$ cat src/rtl/fetch_unit.sv
`default_nettype none
// ============================================================================
// Module      : fetch_unit
// Description : Instruction-fetch stage feeding the decoder. Holds a 32-entry
//               program memory (loaded through a program port while idle or
//               halted), a fetch program counter, and a registered instruction
//               output. Sequences start (IDLE -> FILL -> RUN) and halt.
//               Optional macro FETCH_PERF_EN builds a saturating counter of
//               instructions loaded from memory; without it perf_cnt is 0.
// Revision    : 1.0 - initial release
// ============================================================================
module fetch_unit #(
    parameter int             DW       = 32,
    parameter int             AW       = 5,
    parameter int             DEPTH    = 32,
    parameter logic [7:0]     HALT_OP  = 8'hFF,
    parameter logic [DW-1:0]  NOP_INST = '0
) (
    input  logic           clk,
    input  logic           rst_n,
    input  logic           run,
    input  logic           prog_we,
    input  logic [AW-1:0]  prog_addr,
    input  logic [DW-1:0]  prog_data,
    input  logic           dec_rst,
    input  logic           dec_pc_inc,
    input  logic           dec_jmp,
    input  logic [AW-1:0]  dec_jmp_add,
    output logic [DW-1:0]  inst,
    output logic [AW-1:0]  inst_pc,
    output logic           valid,
    output logic           halted,
    output logic [15:0]    perf_cnt
);

    typedef enum logic [1:0] {
        S_IDLE = 2'd0,
        S_FILL = 2'd1,
        S_RUN  = 2'd2,
        S_HALT = 2'd3
    } state_t;

    // AW-bit increment: wraps 31 -> 0 because DEPTH == 2**AW
    localparam logic [AW-1:0] c_addr_one = AW'(1);

    state_t          r_state;
    logic [DW-1:0]   r_mem [DEPTH];
    logic [DW-1:0]   r_inst;
    logic [AW-1:0]   r_inst_pc;
    logic [AW-1:0]   r_fetch_pc;
    logic            r_valid;
    logic            r_halted;

    logic            w_prog_open;
    logic            w_is_halt;

    // The program port is only open while nothing is being fetched
    assign w_prog_open = (r_state == S_IDLE) || (r_state == S_HALT);
    assign w_is_halt   = (r_inst[DW-1:DW-8] == HALT_OP);

    // Program memory write port; contents survive reset on purpose
    always_ff @(posedge clk) begin
        if (rst_n && prog_we && w_prog_open) begin
            r_mem[prog_addr] <= prog_data;
        end
    end

    // Fetch sequencer: synchronous memory read captured straight into r_inst
    always_ff @(posedge clk) begin
        if (!rst_n) begin
            r_state    <= S_IDLE;
            r_inst     <= NOP_INST;
            r_inst_pc  <= '0;
            r_fetch_pc <= '0;
            r_valid    <= 1'b0;
            r_halted   <= 1'b0;
        end else begin
            case (r_state)
                S_IDLE: begin
                    if (run) begin
                        r_state <= S_FILL;
                    end
                end
                S_FILL: begin
                    r_inst     <= r_mem[r_fetch_pc];
                    r_inst_pc  <= r_fetch_pc;
                    r_fetch_pc <= r_fetch_pc + c_addr_one;
                    r_valid    <= 1'b1;
                    r_state    <= S_RUN;
                end
                S_RUN: begin
                    // A halt opcode on the output wins over any decoder request
                    if (w_is_halt) begin
                        r_state  <= S_HALT;
                        r_valid  <= 1'b0;
                        r_halted <= 1'b1;
                    end else if (dec_rst) begin
                        r_fetch_pc <= '0;
                        r_inst     <= NOP_INST;
                        r_inst_pc  <= '0;
                        r_valid    <= 1'b0;
                        r_state    <= S_FILL;
                    end else if (dec_jmp) begin
                        r_inst     <= r_mem[dec_jmp_add];
                        r_inst_pc  <= dec_jmp_add;
                        r_fetch_pc <= dec_jmp_add + c_addr_one;
                    end else if (dec_pc_inc) begin
                        r_inst     <= r_mem[r_fetch_pc];
                        r_inst_pc  <= r_fetch_pc;
                        r_fetch_pc <= r_fetch_pc + c_addr_one;
                    end
                end
                S_HALT: begin
                    // Restart always begins again from address 0
                    if (run) begin
                        r_fetch_pc <= '0;
                        r_halted   <= 1'b0;
                        r_state    <= S_FILL;
                    end
                end
                default: begin
                    r_state <= S_IDLE;
                end
            endcase
        end
    end

`ifdef FETCH_PERF_EN
    logic [15:0] r_perf_cnt;
    logic        w_load;

    // An instruction is loaded on FILL and on every jump/advance in RUN
    always_comb begin
        w_load = 1'b0;
        if (r_state == S_FILL) begin
            w_load = 1'b1;
        end else if ((r_state == S_RUN) && !w_is_halt && !dec_rst
                     && (dec_jmp || dec_pc_inc)) begin
            w_load = 1'b1;
        end
    end

    // Saturating load counter; only the hard reset clears it
    always_ff @(posedge clk) begin
        if (!rst_n) begin
            r_perf_cnt <= '0;
        end else if (w_load && (r_perf_cnt != 16'hFFFF)) begin
            r_perf_cnt <= r_perf_cnt + 16'd1;
        end
    end

    assign perf_cnt = r_perf_cnt;
`else
    assign perf_cnt = '0;
`endif

    assign inst    = r_inst;
    assign inst_pc = r_inst_pc;
    assign valid   = r_valid;
    assign halted  = r_halted;

endmodule
`default_nettype wire

$ cat config.mk
export PLATFORM = ihp-sg13g2
export DESIGN_NAME = fetch_unit
export DESIGN_NICKNAME = d
export VERILOG_FILES = /design/src/rtl/fetch_unit.sv
export SDC_FILE = /design/constraint.sdc
export NUM_CORES = 2
export LEC_CHECK = 0
export BUFFER_PORTS_ARGS = -buffer_cell sg13g2_buf_2
export CORE_UTILIZATION = 55
export CTS_BUF_LIST = sg13g2_buf_4 sg13g2_buf_8
export CTS_CLUSTER_DIAMETER = 120
export CTS_CLUSTER_SIZE = 6
export DETAILED_ROUTE_END_ITERATION = 8
export PLACE_DENSITY = 0.71
export SLEW_MARGIN = 20
export SYNTH_ARGS = -nofsm -noshare
export SYNTH_HDL_FRONTEND = slang
export SYNTH_SLANG_ARGS = --single-unit
$ cat constraint.sdc
create_clock -name clk -period 2.7 [get_ports clk]
set_input_delay 0.54 -clock clk [delete_from_list [all_inputs] [get_ports clk]]
set_output_delay 0.54 -clock clk [all_outputs]
set_load 0.05 [all_outputs]
Yosys cells after proc, flatten, opt, wreduce, memory -nomap -nowiden
Memory sizes are Yosys's and may differ from the RTL's. A register that Yosys moved wholly into a read port is not among the register bits.
Index checks and enable logic that the tools add are counted.
{"block": "totals", "input_bits": 49, "regBits": 46, "elab_cells": 62, "ramBits": 1024, "mem_count": 1, "output_inout_bits": 55}
{"block": "classes", "addsub": 2, "n_reduce_logical": 13, "muxes": 30, "n_eq_ne": 10}
{"name": "r_mem", "depth": 32, "word_bits": 32, "rd": 2, "rd_ports_with_merged_regs": 1, "wr": 1, "line_no": "47", "rtl": "logic [DW-1:0] r_mem [DEPTH];"}
{"cell": "$mux W32", "count": 4}
{"cell": "$pmux W32 S2", "count": 1}
{"cell": "$mux W5", "count": 11}
{"cell": "$pmux W5 S3", "count": 1}
{"cell": "$add A5 B1 Y5 const B", "count": 2}
{"cell": "$pmux W5 S2", "count": 1}
{"cell": "$eq A8 B8 Y1 const B", "count": 1}
{"cell": "$mux W1", "count": 6}
{"cell": "$mux W2", "count": 3}
{"cell": "$ne A2 B2 Y1 const B", "count": 3}
{"cell": "$pmux W2 S3", "count": 1}
{"cell": "$reduce_and A3 Y1", "count": 2}
{"cell": "$eq A2 B2 Y1 const B", "count": 2}
{"cell": "$ne A4 B4 Y1 const B", "count": 1}
{"cell": "$pmux W1 S2", "count": 2}
{"cell": "$reduce_and A2 Y1", "count": 2}
{"cell": "$reduce_and A4 Y1", "count": 1}
{"cell": "$reduce_bool A2 Y1", "count": 2}
{"cell": "$ne A3 B3 Y1 const B", "count": 1}
{"cell": "$reduce_bool A3 Y1", "count": 1}
{"cell": "$eq A2 B1 Y1 const B", "count": 1}
{"cell": "$logic_and A1 B1 Y1", "count": 2}
{"cell": "$logic_not A2 Y1", "count": 1}
{"cell": "$ne A2 B1 Y1 const B", "count": 1}
{"cell": "2 further kinds", "count": 2}

Logic depth before layout (Yosys ltp)
{"block": "depth", "word_depth": 8, "ltp_mapped": 10, "depth_no_buf": 6}

Worst setup path before layout
OpenSTA, ideal clock, no wires.
{"block": "synth_path", "kind": "input -> register", "startpoint": "input dec_jmp_add[0]", "endpoint": "register r_inst[17] (netlist: inst[17])", "stages": 9, "slack_ns": 1.047, "required_time_ns": 2.574, "path_buffers": 5, "setup_time_ns": 0.126, "arrival_time_ns": 1.527, "path_cell_list": "buf_2 > buf_8 > buf_8 > buf_8 > buf_4 > mux4_1 > mux4_1 > a22oi_1 > nand3_1"}
{"block": "synth_between", "elab_chain_cells": 5}
{"item": "from (decl)", "line_no": "28", "rtl": "input logic [AW-1:0] dec_jmp_add,"}
{"item": "$mem_v2 Z32 W32"}
{"item": "$mux W32", "line_no": "103", "rtl": "end else if (dec_jmp) begin"}
{"item": "$mux W32", "line_no": "97", "rtl": "end else if (dec_rst) begin"}
{"item": "$mux W32", "line_no": "93", "rtl": "if (w_is_halt) begin"}
{"item": "$pmux W32 S2", "line_no": "78", "rtl": "case (r_state)"}
{"item": "to (signal assigned)", "line_no": "85", "rtl": "r_inst <= r_mem[r_fetch_pc];"}
{"item": "to (signal assigned)", "line_no": "104", "rtl": "r_inst <= r_mem[dec_jmp_add];"}
{"item": "to (signal assigned)", "line_no": "108", "rtl": "r_inst <= r_mem[r_fetch_pc];"}
{"item": "to (decl)", "line_no": "48", "rtl": "logic [DW-1:0] r_inst;"}
Every way passes these cells. The select of a mux whose other input is x is not followed.
A chain may end at the register's enable or synchronous reset.

Worst setup path in the final report
{"block": "layout_path", "startpoint": "register r_state[1]", "endpoint": "memory r_mem[15][19]"}
{"block": "layout_between", "elab_chain_cells": 5, "word_cells_on_any_way": 6, "cone_classes": "eq/ne (1); mux (2); reduce/logical (3)"}
{"item": "from (decl)", "line_no": "46", "rtl": "state_t r_state;"}
{"item": "from (signal assigned)", "line_no": "71", "rtl": "r_state <= S_IDLE;"}
{"item": "from (signal assigned)", "line_no": "81", "rtl": "r_state <= S_FILL;"}
{"item": "from (signal assigned)", "line_no": "89", "rtl": "r_state <= S_RUN;"}
{"item": "$eq A2 B2 Y1 or $logic_not A2 Y1 (tied branches)", "line_no": "58", "rtl": "assign w_prog_open = (r_state == S_IDLE) || (r_state == S_HALT);"}
{"item": "$logic_or A1 B1 Y1 (*)", "line_no": "58"}
{"item": "$logic_and A1 B1 Y1 (*)", "line_no": "63", "rtl": "if (rst_n && prog_we && w_prog_open) begin"}
{"item": "$mux W1 (*)", "line_no": "63"}
{"item": "$mux W1 (not written as such) (*)", "line_no": "64", "rtl": "r_mem[prog_addr] <= prog_data;"}
{"item": "to (decl)", "line_no": "47"}
Every way passes the cells marked *; elsewhere a longest branch is shown, timed or not.

==> impl_metrics.yaml <==
run_status:
  status: "finished with violations"
  violations: "max-fanout violations"
die:
  rows: 117
  die_x_um: 481
  core-area_um2: 197000
  start_util_pct: 55.5
  taps: 0
  die_y_um: 481
  die-area_um2: 232000
  ios: 104
route:
  drc_errors: 0
  vias: 38500
  drt_iter0_drc: 2600
  routedWlPerCell_um: 45.8
  viasPerCell: 6.93
  routed_wl_um: 254000
  drt_pass1_iterations: 5
  final_antenna_net_count: 0
sta:
  period_share_pct: 85.2
  worst_slew_pin_slew_ns: 0.669
  fmax_mhz: 435
  maxSlewViolCount: 0
  rsz0062_at_grt: "no"
  finalClockSkew_ns: 0.0171
  drv_fanout: 1
  setup_tns_ns: 0
  hold_violations: 0
  max-slew-margin-rel_pct: 73.3
  fin_crit_ns: 2.30
  setup_viol: 0
setup_path:
  crit_type: "flip-flop to flip-flop"
  crit_arrival_ns: 2.66
  endpoint_kind: "flip-flop"
  critPathLaunchType: "flip-flop"
  crit_fanout: 8
  critical_path_required_ns: 3.06
global_route:
  grt_pass1_wl_um: 357000
  grt_max_degree: 17
  antenna_found_initial: 1
  busiest_layer: "Metal2"
  track_usage_pct: 13.9
  use_metal2_pct: 32.5
  metal3_usage_pct: 23.3
  grt_pass1_vias: 39500
  metal4_usage_pct: 0.571
  overflow: 0
clock_tree:
  clockBufferDepth: 4
  clkTransAtPathRegs_ns: 0.03
  cts_buffers: 229
  clock_latency_ns: 0.48
  cts_root_buf: "buf_8"
  cts_resized: 0
  cts_tree: "done"
  clock-sinks: 1075
  cts_setup_buffers: 0
  htree_levels: 5
  hold_buffers: 0
final_layout:
  fin_nets: 5594
  antenna_cells: 0
  most-common-layout-cells: "mux2_1, dfrbpq_1, tiehi"
  final_layout_size_suffix_gt1_share_pct: 10.9
  areaGrowthSynthToFinish_pct: 9.80
  final_common_cell: "mux2_1"
  final_core_util_pct: 61.0
power:
  leakage_nw: 5600
  ir_drop_v: 0.0150
  power_per_cell_area_nw_per_um2: 338
placement:
  gp_congestion: 0.517
  post-dp-hpwl_um: 193000
  portBuffers: 87
logic_synthesis:
  synthesis.area_um2: 110000
  ys_ff_latch: 1075
  synth_cell_types: 41
  syn_inst: 3995
  synth_warnings: 1
  ys_seq_area_share_pct: 48.1
  avgSynthCellArea_um2: 27.4
run:
  drv_cap: 0
min_path:
  hp-class: "input pin to flip-flop"
==> cells in the mapped netlist (all sizes together) <==
cell type,number,area [um^2]
xnor2,3,43.5
or2,11,99.8
mux4,523,19900
nand4,21,229
or3,4,50.8
inv,19,112
nand2,103,798
nand3b,4,50.8
nand2b,76,717
tiehi,1,7.26
mux2,1100,20000
nand3,36,327
dfrbpq,1075,52700
nor2b,22,203
nor4,28,327
and3,1,12.7
a21o,6,76.2
nor2,95,740
a22oi,79,857
and4,3,43.5
a21oi,44,399
tielo,1,7.26
xor2,1,14.5
and2,23,209
o21ai,110,998
nor3,57,611
buf,515,9560
a221oi,26,377
or4,8,116
==> path summary, 6_finish.rpt <==
path / startpoint / end / slack (ns) / depth (start not counted)
min: rst_n / halted$_SDFFE_PN0P_ / 0.28 / 2
max: r_state[1]$_SDFFE_PN0P_ / r_mem[15][19]$_DFFE_PP_ / 0.40 / 7
min reg2reg: r_mem[0][2]$_DFFE_PP_ / r_mem[0][2]$_DFFE_PP_ / 0.33 / 1
max reg2reg: r_state[1]$_SDFFE_PN0P_ / r_mem[15][19]$_DFFE_PP_ / 0.40 / 7
==> worst max-delay path, cell delays in order, from the launching register on <==
cell,delay (ns)
dfrbpq_1,0.20
buf_1,0.18
nor2_2,0.13
nor4_2,0.33
nand3_1,0.33
nor2_2,0.46
buf_2,0.33
mux2_1,0.21
==> metrics by stage <==
| step | area [um^2] | power [mW] | setup slack (ns) | std cells | hold WS [ns] |
|---|---|---|---|---|---|
| after floorplan | 117000 | 28.5 | 1.05 | 5084 | 0.308 |
| after global placement | 115000 | 29.5 | 0.196 | 5314 | 0.314 |
| after detailed placement | 115000 | 29.6 | 0.157 | 5314 | 0.316 |
| after CTS | 120000 | 40.5 | 0.391 | 5557 | 0.202 |
| after global routing | 120000 | 41.7 | 0.212 | 5557 | 0.191 |
| final | 120000 | 40.7 | 0.399 | 5557 | 0.281 |
==> cells by family after synthesis <==
family	synth area share (%)
flops	48.1
xor+xnor	0.0530
buf+inv	8.83
other cells	0.0133
simple gates	4.14
mux	36.4
compound gates	2.47
==> routing by layer <==
metal / wire length, um / up-vias
Metal5: 148 / -
Metal4: 11000 / 18
Metal3: 117000 / 1225
Metal2: 126000 / 18700
Metal1: - / 18600
==> where the power goes <==
part | total, mW | internal, mW | switching (mW)
clock network | 11.1 | 6.56 | 4.58
registers | 25.1 | 24.1 | 1.03
logic | 4.42 | 2.63 | 1.79
==> final cells by class <==
cell class                 instances  area (um^2)
fill                            9198        76900
inverter                          19          112
clock inverter                     2         16.3
clock buffer                     241         5680
tie                             1091         7920
timing repair buffer             745         6690
multi-input combinational       2384        47200
sequential                      1075        52700
==> sequential cells by signal (all words and copies together) (netlist names), named ones only <==
register and count:
inst_pc 5, r_state 2, inst 32, valid 1, r_fetch_pc 5, r_mem 1024, halted 1
Note: power is estimated with default switching activity, not from simulation.
